===== src/rtl/alu_cmd_issuer.sv =====
// alu_cmd_issuer
//   Command-side initiator for a combinational 32-bit ALU. The block accepts
//   one operation at a time over a valid/ready request interface and drives
//   the ALU for one pass per cycle. It registers the ALU result and flags and
//   returns them over a valid/ready response interface. A 64-bit add/sub runs
//   as two chained passes: the low half first, then the high half, with the
//   low-half carry fed into the second pass.
//
// Ports
//   clk, rst              clock (rising edge), synchronous active-high reset
//   req_valid/req_ready   request handshake
//   req_op, req_wide,     opcode, 64-bit select, carry-in,
//   req_cin, req_a/req_b  and 64-bit operands (narrow ops use [WIDTH-1:0])
//   rsp_valid/rsp_ready   response handshake
//   rsp_data              result; narrow results are zero-extended
//   rsp_z/v/c/n           result flags
//   rsp_err               the request was illegal (data and flags are 0)
//   alu_a/b/cntrl/cin     registered drive to the ALU (0 when the ALU is idle)
//   alu_out, alu_zero/ovf/carry/neg   combinational ALU result and flags
module alu_cmd_issuer #(
  parameter int WIDTH = 32,
  parameter int CNTRL = 4
) (
  input  logic                 clk,
  input  logic                 rst,
  input  logic                 req_valid,
  output logic                 req_ready,
  input  logic [CNTRL-1:0]     req_op,
  input  logic                 req_wide,
  input  logic                 req_cin,
  input  logic [2*WIDTH-1:0]   req_a,
  input  logic [2*WIDTH-1:0]   req_b,
  output logic                 rsp_valid,
  input  logic                 rsp_ready,
  output logic [2*WIDTH-1:0]   rsp_data,
  output logic                 rsp_z,
  output logic                 rsp_v,
  output logic                 rsp_c,
  output logic                 rsp_n,
  output logic                 rsp_err,
  output logic [WIDTH-1:0]     alu_a,
  output logic [WIDTH-1:0]     alu_b,
  output logic [CNTRL-1:0]     alu_cntrl,
  output logic                 alu_cin,
  input  logic [WIDTH-1:0]     alu_out,
  input  logic                 alu_zero,
  input  logic                 alu_ovf,
  input  logic                 alu_carry,
  input  logic                 alu_neg
);

  localparam logic [CNTRL-1:0] OP_ADD  = CNTRL'(5);
  localparam logic [CNTRL-1:0] OP_ADDU = CNTRL'(6);
  localparam logic [CNTRL-1:0] OP_SUB  = CNTRL'(7);
  localparam logic [CNTRL-1:0] OP_LAST = CNTRL'(13);  // AND, highest legal opcode

  typedef enum logic [1:0] {
    IDLE,
    EXEC_LO,
    EXEC_HI,
    RESP
  } state_t;

  state_t               state;
  logic [CNTRL-1:0]     op_q;
  logic                 wide_q;
  logic [WIDTH-1:0]     a_hi_q;
  logic [WIDTH-1:0]     b_hi_q;
  logic                 c_lo;
  logic                 req_illegal;

  function automatic logic is_addsub(input logic [CNTRL-1:0] op);
    return (op == OP_ADD) || (op == OP_ADDU) || (op == OP_SUB);
  endfunction

  // Only the add opcodes consume a carry-in; every other op gets 0.
  function automatic logic takes_cin(input logic [CNTRL-1:0] op);
    return (op == OP_ADD) || (op == OP_ADDU);
  endfunction

  assign req_illegal = (req_op > OP_LAST) || (req_wide && !is_addsub(req_op));

  // NOTE: every state register below is written with non-blocking assignments,
  // so each branch sees the values from before the edge (e.g. EXEC_LO can copy
  // alu_carry into both c_lo and alu_cin in the same cycle).
  always_ff @(posedge clk) begin
    if (rst) begin
      state     <= IDLE;
      req_ready <= 1'b0;
      op_q      <= '0;
      wide_q    <= 1'b0;
      a_hi_q    <= '0;
      b_hi_q    <= '0;
      c_lo      <= 1'b0;
      rsp_valid <= 1'b0;
      rsp_data  <= '0;
      rsp_z     <= 1'b0;
      rsp_v     <= 1'b0;
      rsp_c     <= 1'b0;
      rsp_n     <= 1'b0;
      rsp_err   <= 1'b0;
      alu_a     <= '0;
      alu_b     <= '0;
      alu_cntrl <= '0;
      alu_cin   <= 1'b0;
    end else begin
      case (state)
        IDLE: begin
          if (req_valid && req_ready) begin
            req_ready <= 1'b0;
            op_q      <= req_op;
            wide_q    <= req_wide;
            a_hi_q    <= req_a[2*WIDTH-1:WIDTH];
            b_hi_q    <= req_b[2*WIDTH-1:WIDTH];
            // Start every response from a clean slate; the error path keeps it.
            rsp_data  <= '0;
            rsp_z     <= 1'b0;
            rsp_v     <= 1'b0;
            rsp_c     <= 1'b0;
            rsp_n     <= 1'b0;
            rsp_err   <= req_illegal;
            if (req_illegal) begin
              rsp_valid <= 1'b1;
              state     <= RESP;
            end else begin
              // Operands are registered here so the ALU sees them for the
              // whole EXEC_LO cycle.
              alu_a     <= req_a[WIDTH-1:0];
              alu_b     <= req_b[WIDTH-1:0];
              alu_cntrl <= req_op;
              alu_cin   <= takes_cin(req_op) & req_cin;
              state     <= EXEC_LO;
            end
          end else begin
            req_ready <= 1'b1;
          end
        end

        EXEC_LO: begin
          rsp_data <= {{WIDTH{1'b0}}, alu_out};
          c_lo     <= alu_carry;
          if (wide_q) begin
            alu_a   <= a_hi_q;
            alu_cin <= alu_carry;
            // High half of a subtract is a + ~b + borrow-chain carry. The
            // ALU's SUB would add its own +1, so use ADDU on ~b instead.
            if (op_q == OP_SUB) begin
              alu_b     <= ~b_hi_q;
              alu_cntrl <= OP_ADDU;
            end else begin
              alu_b     <= b_hi_q;
              alu_cntrl <= op_q;
            end
            state <= EXEC_HI;
          end else begin
            rsp_z     <= alu_zero;
            rsp_v     <= alu_ovf;
            rsp_c     <= alu_carry;
            rsp_n     <= alu_neg;
            alu_a     <= '0;
            alu_b     <= '0;
            alu_cntrl <= '0;
            alu_cin   <= 1'b0;
            rsp_valid <= 1'b1;
            state     <= RESP;
          end
        end

        EXEC_HI: begin
          rsp_data[2*WIDTH-1:WIDTH] <= alu_out;
          // The ALU zero flag only covers the high half, so it is not reported.
          rsp_z     <= 1'b0;
          rsp_v     <= alu_ovf;
          rsp_c     <= alu_carry;
          rsp_n     <= alu_neg;
          alu_a     <= '0;
          alu_b     <= '0;
          alu_cntrl <= '0;
          alu_cin   <= 1'b0;
          rsp_valid <= 1'b1;
          state     <= RESP;
        end

        RESP: begin
          if (rsp_ready) begin
            rsp_valid <= 1'b0;
            req_ready <= 1'b1;
            state     <= IDLE;
          end
        end

        default: state <= IDLE;
      endcase
    end
  end

endmodule


===== config.mk =====
export PLATFORM = asap7
export DESIGN_NAME = alu_cmd_issuer
export DESIGN_NICKNAME = d
export VERILOG_FILES = /design/src/rtl/alu_cmd_issuer.sv
export SDC_FILE = /design/constraint.sdc
export NUM_CORES = 1
export LEC_CHECK = 0
export BUFFER_PORTS_ARGS = -buffer_cell BUFx4_ASAP7_75t_R
export CORE_UTILIZATION = 54
export CORNER = BC
export CTS_BUF_LIST = BUFx4_ASAP7_75t_R BUFx8_ASAP7_75t_R
export DETAILED_ROUTE_END_ITERATION = 6
export GPL_TIMING_DRIVEN = 0
export PLACE_DENSITY = 0.91
export SYNTH_ARGS = -nofsm -noshare
export SYNTH_HDL_FRONTEND = slang
export SYNTH_SLANG_ARGS = --single-unit
export TNS_END_PERCENT = 20

===== constraint.sdc =====
# times in ps, capacitances in fF
create_clock -name clk -period 240 [get_ports clk]
set_clock_uncertainty 15 [all_clocks]
set_input_delay 36 -clock clk [delete_from_list [all_inputs] [get_ports clk]]
set_output_delay 36 -clock clk [all_outputs]
set_load 10 [all_outputs]

==> metrics.md, run 1 <==
| Metric | Value |
|---|---|
| Vias in the first global route | roughly 12000 |
| Hold slack | -0.211 ps |
| Most frequent cell after synthesis | DFFHQNx1 |
| Post-synth top flop | DFFHQNx1 |
| Fraction of registers with async set or reset after synthesis | 0% |
| Design area | 204 um2 |
| DR DRC count | 0 |
| Placed cell areas | between 150 and 200 um2 |
| GR Overflow Total | 0 |
| Final GP Congestion | roughly 0.58 |
| Fin nets | ~1900 |
| Cell family with most CP delay | buffers and inverters |
| M2 Wirelength | 1.36 mm |
| Fmax | approximately 4100 MHz |
| Pwr dens | 31800 nW/um2 |
| Sequential fraction of the synthesis area | a little under half |
| Dominant cells by area after synthesis | DFFHQNx1, OA211x2, AO221x1 |
| Leak pwr | roughly 130 nW |
| Max FO, Critical Path | 10 |
| I/O pin count | around 310 |
| First-pass detailed-route iteration total | 4 |
| Synth unique cells | 28 |
| CP Data Required Time | 288 ps |
| Fin. max-slew vios | 0 |
| Synth Warn # | 1 |
| Synth cell count leaders | DFFHQNx1, INVx1, OA211x2 |
| Buffers on Ports | 312 |
| Worst Path Arrival | just under 300 ps |
| Post-DP HPWL | about 2.6 mm |
| WL M3 | 2.53 mm |
| CTS tree | built |
| Clock sinks | ~210 |
| Diode count | 0 |
| First-pass GRT wire length | 6.65 mm |
| Status | finished with violations |
| Routed WL | about 5.2 mm |
| Tcrit/Tclk final | 101% |
| Die footprint | between 300 and 400 um2 |
| DR vias | between 10000 and 15000 |
| Post-Syn Nets | approximately 1200 |
| Die Y | 17.8 um |
| Violated checks | negative hold slack, negative setup slack |
| Area growth syn-to-layout | 51.5% |
| Cell Count, Final, Fillers Out | ~1900 |
| Cts bufs inserted | 24 |
| Crit-path max cell delay | a little over 40 ps |
| Dpl cells | 1435 |
| Total GRT Usage | between 10% and 20% |
| Largest net degree at the start of global routing | 13 |
| Post-CTS setup buffer count | 0 |
| Worst VDD drop | 12.0 mV |
| Post-Syn Area | ~130 um2 |
| Crit path kind | reg2reg |
| Avg Vias per Cell | approximately 7.7 |
| Clock root cell | BUFx4 |
| Post-Syn Instances | slightly above 1000 |
| Tightest Pin Transition | ~67 ps |
| WL/cell | between 2 and 3 um |
| Yosys top cell by area | DFFHQNx1 |
| Total negative slack | -2.48 ps |
| Worst-skew pair later-pin latency | between 70 and 80 ps |
| Worst Setup End Kind | flop |
| Setup WS post-layout | -2.21 ps |
| CP cell instances | BUFx3 > NAND2x1 > OR3x1 > BUFx2 > BUFx3 > BUFx4f > NAND2x1 > OA211x2 |
| Chip width | roughly 18 um |
| Slowest cell on the critical path | DFFHQNx1 |
| Critical path launch point type | flop |
| Max_slew headroom | between 70% and 80% |
| WL M4 | about 1000 um |
| Fill count | 726 |
| Row count | 58 |
| Iter 0 DRT Violations | around 480 |
| RSZ-0062 raised after global routing | yes |
| Fin crit period | ~240 ps |
| Deepest clock path buffer count | 3 |
| Antenna-violating nets left | 0 |
| Area share of the largest cell type after synthesis | between 40% and 50% |
| Final setup violation count | 2 |
| Starting density of the core | 54.6% |
| Share of layout cells above drive strength 1 | between 60% and 70% |
| Register bit total from synthesis | 211 |
| Hold Violations, Final | 1 |
| CTS clk-pin slew, worst paths | between 10 and 15 ps |
| Worst path bufs/invs | 4 |
| Worst Hold Class | in2reg |
| H-tree levels | 1 |
| # Max-Cap Violations | 0 |
| Mean Syn Cell Area | 0.134 um2 |
| Placeable Area | between 200 and 250 um2 |
## where the power goes
group	internal (W)	total, W	switching (W)	leakage [nW]
logic	0.00136	0.00327	0.00191	90.8
registers	0.00189	0.00206	0.000169	34.4
clock network	0.000655	0.00116	0.000504	5.35
## worst paths after layout
path,start,endpoint,slack [ps],cells after the start
setup / recovery,state[1]$_SDFFE_PP0P_,a_hi_q[26]$_SDFFE_PP0P_,-2,8
hold / removal,rst,rsp_valid$_SDFFE_PP0P_,-0.2,4
setup reg to reg,state[1]$_SDFFE_PP0P_,a_hi_q[26]$_SDFFE_PP0P_,-2,8
hold reg to reg,rsp_valid$_SDFFE_PP0P_,rsp_valid$_SDFFE_PP0P_,35,2
## cell families after synthesis
group	synth area share (%)
AO/OA/AOI/OAI	26.3
XOR/XNOR	4.05
buffers and inverters	11.2
flip-flops	45.7
AND/OR/NAND/NOR	12.8
## metal layers
metal  global-route usage, %  vias to the layer above  part of all wire (%)
M1                         -                     4847                     -
M2                      30.7                     7118                    26
M3                      34.6                     1871                    48
M4                      7.60                      398                    19
M5                      6.58                        4                   6.9
M6                         0                        0                 0.019
M7                         0                        -                     0
## placed cells by master (no fill, tap or decap), types with 6 or more instances in the layout
| cell | count |
|---|---|
| XNOR2x2 | 33 |
| NOR2x1 | 37 |
| AOI21x1 | 7 |
| AO221x1 | 67 |
| AND2x2 | 36 |
| OA21x2 | 35 |
| INVx1 | 187 |
| DFFHQNx1 | 211 |
| BUFx3 | 8 |
| BUFx2 | 455 |
| BUFx4 | 323 |
| OR3x1 | 6 |
| AO32x1 | 33 |
| NAND2x1 | 108 |
| OA211x2 | 140 |
| BUFx8 | 29 |
## worst min-delay path, stage by stage
cell	delay, ps
BUFx2	10
BUFx2	15
BUFx2	27
AOI21x1	9
## state kept, by name (all words and copies together), names as in the netlist
register	count
rsp_v	1
alu_cntrl	4
alu_cin	1
rsp_valid	1
req_ready	1
rsp_z	1
wide_q	1
state	2
rsp_err	1
op_q	4
a_hi_q	32
alu_a	32
rsp_data	64
rsp_c	1
rsp_n	1
alu_b	32
b_hi_q	32
## final cells by class
class	instances	area (um2)	area share, %
Tap cell	116	3.38	1.66
Buffer	89	6.95	3.41
Clock buffer	40	6.20	3.04
Clock inverter	2	0.146	0.0714
Sequential cell	211	61.5	30.1
Multi-Input combinational cell	520	58.2	28.5
Timing Repair Buffer	692	59.5	29.2
Inverter	187	8.18	4.01
## stage by stage
step           total power, W  util, %  hold slack, ps  setup slack (ps)
6_report              0.00649     82.7          -0.211             -2.21
5_1_grt               0.00656     82.7          -0.305             -4.44
4_1_cts               0.00623     80.1           -8.07              6.89
3_5_place_dp          0.00498     68.8            32.8              3.05
3_3_place_gp          0.00496     68.8            33.0              5.23
2_1_floorplan         0.00427        -            31.7              30.2
## repair_timing
| item | CTS | global route |
|---|---|---|
| hold endpoints to repair | 208 | 84 |
| resized for setup | 0 | 5 |
| endpoints found under the setup margin | 0 | 44 |
| hold buffers | 296 | 84 |
Note: power is estimated with default switching activity, not from simulation.
==> run 2: changes to the inputs <==
- ABC_CLOCK_PERIOD_IN_PS: unset -> 240
- SKIP_LAST_GASP: unset -> 1
- SLEW_MARGIN: unset -> 20
==> run 2 against run 1 <==
Against the previous run:
- the run ends with negative setup slack unresolved
- total power is 0.32% lower
- global-route usage unchanged
- cell count unchanged
- utilization barely moved
- routed wire length fell by 1.4%
- critical path depth stayed put
- via count fell by 0.51%
- count of clock-buffer cells in the layout is the same
- register-to-register slack lost 3 ps
- sequential power barely moved
- die area unchanged
==> metrics.md, run 2 (synthesis results as in run 1) <==
| Metric | Value |
|---|---|
| Reg-to-reg endpoint | a_hi_q[7]$_SDFFE_PP0P_ |
| Chip width | 17.8 um (unchanged) |
| Post-DP HPWL | 2.59 mm (unchanged) |
| First-pass detailed-route iteration total | 5 (+1) |
| Routed WL | 5.16 mm (-1.4%) |
| DR vias | 14166 (-0.51%) |
| I/O pin count | 314 (unchanged) |
| Crit path kind | reg2reg |
| H-tree levels | 1 (unchanged) |
| Clock power frac | 17.7% (-0.2 points) |
| Flop pwr share | 31.9% (about the same) |
| Post-CTS setup buffer count | 0 (unchanged) |
| Tightest Pin Transition | 69.2 ps (+2.53 ps) |
| Worst VDD drop | 11.7 mV (-3.1%) |
| Fin. max-slew vios | 0 (unchanged) |
| Logic pwr share | 50.4% (about the same) |
| Total GRT Usage | 16.2% (unchanged) |
| Hold Path Cell Cnt | 4 (unchanged) |
| GR Overflow Total | 0 (unchanged) |
| R2R Setup Slk | -5 ps (-3 ps) |
| Share of layout cells above drive strength 1 | 61.7% (unchanged) |
| Vias in the first global route | 12482 (unchanged) |
| Deepest clock path buffer count | 3 (unchanged) |
| Setup WS post-layout | -4.86 ps (-2.66 ps) |
| Dpl cells | 1435 (unchanged) |
| Worst R2R Path Depth | 8 (unchanged) |
| Antenna-violating nets left | 0 (unchanged) |
| Top Metal Used | M7 |
| Max_slew headroom | 78.4% (-0.79 points) |
| First-pass GRT wire length | 6.65 mm (unchanged) |
| Die Y | 17.8 um (unchanged) |
| Power Internal | 0.00391 W (about the same) |
| Area of the multi-input gates | 58.2 um2 (unchanged) |
| Clock sinks | 211 (unchanged) |
| WL/cell | 2.78 um (-1.4%) |
| Status | finished with violations |
| WL M3 | 2.49 mm (-1.6%) |
| Avg Vias per Cell | 7.63 (-0.51%) |
| Cell Count, Final, Fillers Out | 1857 (unchanged) |
| Switching share of power | 39.6% (-0.18 points) |
| Worst-skew pair later-pin latency | 76 ps (about the same) |
| Leading cell type in the layout, fill and taps excluded | BUFx2 |
| Hold endpoint | rsp_valid$_SDFFE_PP0P_ |
| Max FO, Critical Path | 10 (unchanged) |
| Pwr dens | 31700 nW/um2 (-0.30%) |
| WL M4 | 943 um (-3.7%) |
| Leak pwr | 130 nW (about the same) |
| Tcrit/Tclk final | 102% (+1.1 points) |
| CP Data Required Time | 288 ps (about the same) |
| RSZ-0062 raised after global routing | yes |
| Diode count | 0 (unchanged) |
| HP Start | rst |
| Die footprint | 317 um2 (unchanged) |
| Iter 0 DRT Violations | 474 (-0.63%) |
| Final setup violation count | 19 (+17) |
| Area growth syn-to-layout | 51.4% (about the same) |
| Clock root cell | BUFx4 |
| Flip-flop and latch area | 61.5 um2 (unchanged) |
| Hold slack | 2.83 ps (+3.04 ps) |
| Fin crit period | 245 ps (+2.66 ps) |
| Cts bufs inserted | 24 (unchanged) |
| Worst Setup End Kind | flop |
| Placeable Area | 247 um2 (unchanged) |
| Critical path launch point type | flop |
| Fill count | 696 (-4.1%) |
| DR DRC count | 0 (unchanged) |
| Most frequent cells in the layout | BUFx2, BUFx4, DFFHQNx1 |
| Worst R2R Start | state[1]$_SDFFE_PP0P_ |
| Starting density of the core | 54.6% (unchanged) |
| # Max-Cap Violations | 0 (unchanged) |
| Largest Register | rsp_data |
| Row count | 58 (unchanged) |
| Fmax | 4080 MHz (-1.1%) |
| Final GP Congestion | 0.577 (unchanged) |
| Hold Violations, Final | 0 (-1) |
| CTS tree | built |
| M2 Wirelength | 1.33 mm (-2.2%) |
| Max reg flops | 64 (unchanged) |
| Violated checks | negative setup slack |
| CTS clk-pin slew, worst paths | 12 ps (-2 ps) |
| Largest net degree at the start of global routing | 13 (unchanged) |
| Fin nets | 1899 (unchanged) |
| Worst Hold Class | in2reg |
| Worst Path Arrival | 293 ps (+3 ps) |
| Buffers on Ports | 312 (unchanged) |
| Net Switching | 0.00256 W (-0.76%) |
## run 2: cell count changes in the layout (fill, tap and decap cells not counted)
cell	previous run	this run
BUFx3	8	5
BUFx2	455	458
## run 2: power by group through the flow
stage                     Combinational, W  Clock, W  Sequential (W)
final                              0.00326   0.00115         0.00206
after global routing               0.00330   0.00117         0.00207
after CTS                          0.00307   0.00112         0.00204
after detailed placement           0.00291         0         0.00208
after global placement             0.00289         0         0.00208
after floorplan                    0.00221         0         0.00206
## run 2: critical path, stage by stage (launching register included)
cell and delay (ps):
DFFHQNx1 41, BUFx3 23, NAND2x1 13, OR3x1 23
BUFx2 21, BUFx3 25, BUFx3 28, NAND2x1 15
OA211x2 23
## run 2: cell type report
cell class	instances	area share, %
sequential	211	30.1
buffer	89	3.39
clock buffer	40	3.04
multi-input combinational	520	28.5
clock inverter	2	0.0714
inverter	187	4.01
tap	116	1.66
timing repair buffer	692	29.2
## run 2: worst max-delay path by stage
stage | to | slack [ps] | start | depth (start not counted)
6_report | a_hi_q[7]$_SDFFE_PP0P_ | -5 | state[1]$_SDFFE_PP0P_ | 8
5_1_grt | a_hi_q[7]$_SDFFE_PP0P_ | -8 | state[1]$_SDFFE_PP0P_ | 8
4_1_cts | b_hi_q[30]$_SDFFE_PP0P_ | 7 | state[1]$_SDFFE_PP0P_ | 8
3_5_place_dp | alu_a[15]$_SDFFE_PP0P_ | 3 | req_op[1] | 8
3_3_place_gp | alu_a[15]$_SDFFE_PP0P_ | 5 | req_op[1] | 8
2_1_floorplan | op_q[2]$_SDFFE_PP0P_ | 30 | state[1]$_SDFFE_PP0P_ | 8
## run 2: metrics by stage
step / power [W] / setup TNS (ps) / instance area (um2) / utilization [%] / setup WS [ps]
6_report: 0.00647 / -42.3 / 204 / 82.6 / -4.86
5_1_grt: 0.00655 / -162 / 204 / 82.6 / -8.09
4_1_cts: 0.00623 / 0 / 198 / 80.1 / 6.89
3_5_place_dp: 0.00498 / 0 / 170 / 68.8 / 3.05
3_3_place_gp: 0.00496 / 0 / 170 / 68.8 / 5.23
2_1_floorplan: 0.00427 / 0 / 135 / - / 30.2
## run 2: layer usage
layer,global-route usage [%],vias to the layer above
M1,-,4847
M2,30.7,6950
M3,34.6,1914
M4,7.60,441
M5,6.58,8
M6,0,6
M7,0,-
## run 2: timing repair
| action | 4_1_cts | 5_1_grt |
|---|---|---|
| setup endpoints to repair | 0 | 44 |
| resized for setup | 0 | 2 |
| endpoints found under the hold margin | 208 | 84 |
| hold buffers | 296 | 84 |
==> run 3: changes to the inputs <==
- ABC_CLOCK_PERIOD_IN_PS: 240 -> 260
- clock period: 240 -> 260 ps (I/O delays scaled with it)
==> run 3 against run 2 <==
Against the previous run:
- critical path type unchanged
- flip-flop and latch count unchanged
- non-clock buffer count is 32 lower
- register-to-register slack better by 25 ps
- the run now ends clean
- largest power group unchanged
- critical path depth unchanged
==> metrics.md, run 3 (synthesis results as in run 1) <==
| Metric | Value |
|---|---|
| Max reg flops | 64 (unchanged) |
| Diode count | 0 (unchanged) |
| Buffers on Ports | 312 (unchanged) |
| Die footprint | 317 um2 (unchanged) |
| Worst Hold Class | in2reg |
| Final setup violation count | 0 (-19) |
| Worst Path Arrival | 292 ps (about the same) |
| Antenna-violating nets left | 0 (unchanged) |
| Iter 0 DRT Violations | 445 (-6.1%) |
| Tcrit/Tclk final | 92.3% (-9.7 points) |
| GR Overflow Total | 0 (unchanged) |
| Vias in the first global route | 12357 (-1.0%) |
| CTS clk-pin slew, worst paths | 14 ps (about the same) |
| Deepest clock path buffer count | 3 (unchanged) |
| I/O pin count | 314 (unchanged) |
| Status | finished clean |
| Row count | 58 (unchanged) |
| DR DRC count | 0 (unchanged) |
| M2 Wirelength | 1.32 mm (-0.68%) |
| CP Data Required Time | 312 ps (+24 ps) |
| RSZ-0062 raised after global routing | no |
| Critical path launch point type | flop |
| Total negative slack | 0 ps (+42.3 ps) |
| Crit path kind | reg2reg |
| First-pass detailed-route iteration total | 5 (unchanged) |
| H-tree levels | 1 (unchanged) |
| Worst VDD drop | 10.8 mV (-7.3%) |
| Avg Vias per Cell | 7.56 (-0.91%) |
| Cts bufs inserted | 24 (unchanged) |
| Max_slew headroom | 78.4% (about the same) |
| Pwr dens | 29500 nW/um2 (-7.0%) |
| Final GP Congestion | 0.577 (unchanged) |
| WL M3 | 2.51 mm (+0.88%) |
| Chip width | 17.8 um (unchanged) |
| WL M4 | 918 um (-2.7%) |
| R2R Setup Slk | 20 ps (+25 ps) |
| Fin. max-slew vios | 0 (unchanged) |
| Routed WL | 5.07 mm (-1.7%) |
| Post-DP HPWL | 2.59 mm (unchanged) |
| Worst-skew pair later-pin latency | 74 ps (-2 ps) |
| Design area | 202 um2 (-1.2%) |
| Max FO, Critical Path | 10 (unchanged) |
| CTS tree | built |
| Fin nets | 1867 (-1.7%) |
| First-pass GRT wire length | 6.60 mm (-0.72%) |
| Starting density of the core | 54.6% (unchanged) |
| Fin crit period | 240 ps (-4.76 ps) |
| Post-CTS resize count | 0 (unchanged) |
| Fmax | 4160 MHz (+2.0%) |
| Largest net degree at the start of global routing | 13 (unchanged) |
| Largest Register | rsp_data |
| DR vias | 13795 (-2.6%) |
| Hold Violations, Final | 0 (unchanged) |
| Clock root cell | BUFx4 |
| WL/cell | 2.78 um (about the same) |
| Worst Setup End Kind | flop |
| Share of layout cells above drive strength 1 | 61.0% (-0.72 points) |
| Hold slack | 1.17 ps (-1.66 ps) |
| # Max-Cap Violations | 0 (unchanged) |
| Total GRT Usage | 16.2% (-0.090 points) |
| Die Y | 17.8 um (unchanged) |
| Fill count | 758 (+8.9%) |
| Clock sinks | 211 (unchanged) |
| Placeable Area | 247 um2 (unchanged) |
| Area growth syn-to-layout | 49.7% |
| Most frequent cells in the layout | BUFx2, BUFx4, DFFHQNx1 |
| Placed cell areas | 170 um2 (unchanged) |
| Tightest Pin Transition | 69.2 ps (-0.0601 ps) |
| Leading cell type in the layout, fill and taps excluded | BUFx2 |
| Leak pwr | 129 nW (-1.4%) |
[run 3: routing by layer]
layer | GRT usage [%] | up-vias | share of wire [%]
M1 | - | 4783 | -
M2 | 31.1 | 6834 | 26
M3 | 35.2 | 1799 | 50
M4 | 7.06 | 373 | 18
M5 | 5.20 | 6 | 6.3
M6 | 0 | 0 | 0.059
M7 | 0 | - | 0
[run 3: layout make-up]
cell class | count | area, um2 | area share, %
Clock inverter | 2 | 0.146 | 0.0723
Timing Repair Buffer | 660 | 57.2 | 28.4
Inverter | 187 | 8.18 | 4.06
Sequential cell | 211 | 61.5 | 30.5
Buffer | 89 | 6.87 | 3.40
Clock buffer | 40 | 6.20 | 3.07
Multi-Input combinational cell | 520 | 58.2 | 28.8
Tap cell | 116 | 3.38 | 1.68
[run 3: power breakdown]
part / switching, W / internal, W
clock network: 0.000464 / 0.000605
registers: 0.000155 / 0.00175
logic: 0.00174 / 0.00124
[run 3: through the flow]
step	power (W)	setup slack, ps	utilization [%]	cells
4_1_cts	0.00574	27.1	80.1	1773
2_1_floorplan	0.00395	50.2	-	1007
5_1_grt	0.00602	20.1	81.7	1825
3_3_place_gp	0.00458	22.2	68.8	1435
6_report	0.00595	19.9	81.7	1825
3_5_place_dp	0.00460	20.1	68.8	1435
[run 3: repair_timing]
| action | in CTS | in global routing |
|---|---|---|
| hold endpoints to repair | 208 | 52 |
| hold buffers | 296 | 52 |
| setup buffers | 0 | 0 |
[run 3: final timing paths]
| kind | start | end | depth (start not counted) |
|---|---|---|---|
| worst min register to register | alu_b[8]$_SDFFE_PP0P_ | alu_b[8]$_SDFFE_PP0P_ | 2 |
| worst max register to register | state[1]$_SDFFE_PP0P_ | b_hi_q[26]$_SDFFE_PP0P_ | 8 |
| worst max-delay path | state[1]$_SDFFE_PP0P_ | b_hi_q[26]$_SDFFE_PP0P_ | 8 |
| worst min-delay path | req_b[36] | b_hi_q[4]$_SDFFE_PP0P_ | 4 |
[run 3: critical path: stages (launching register included)]
cell	delay, ps
DFFHQNx1	41
BUFx3	24
NAND2x1	12
OR3x1	22
BUFx2	20
BUFx3	23
BUFx2	27
OA211x2	28
BUFx2	15
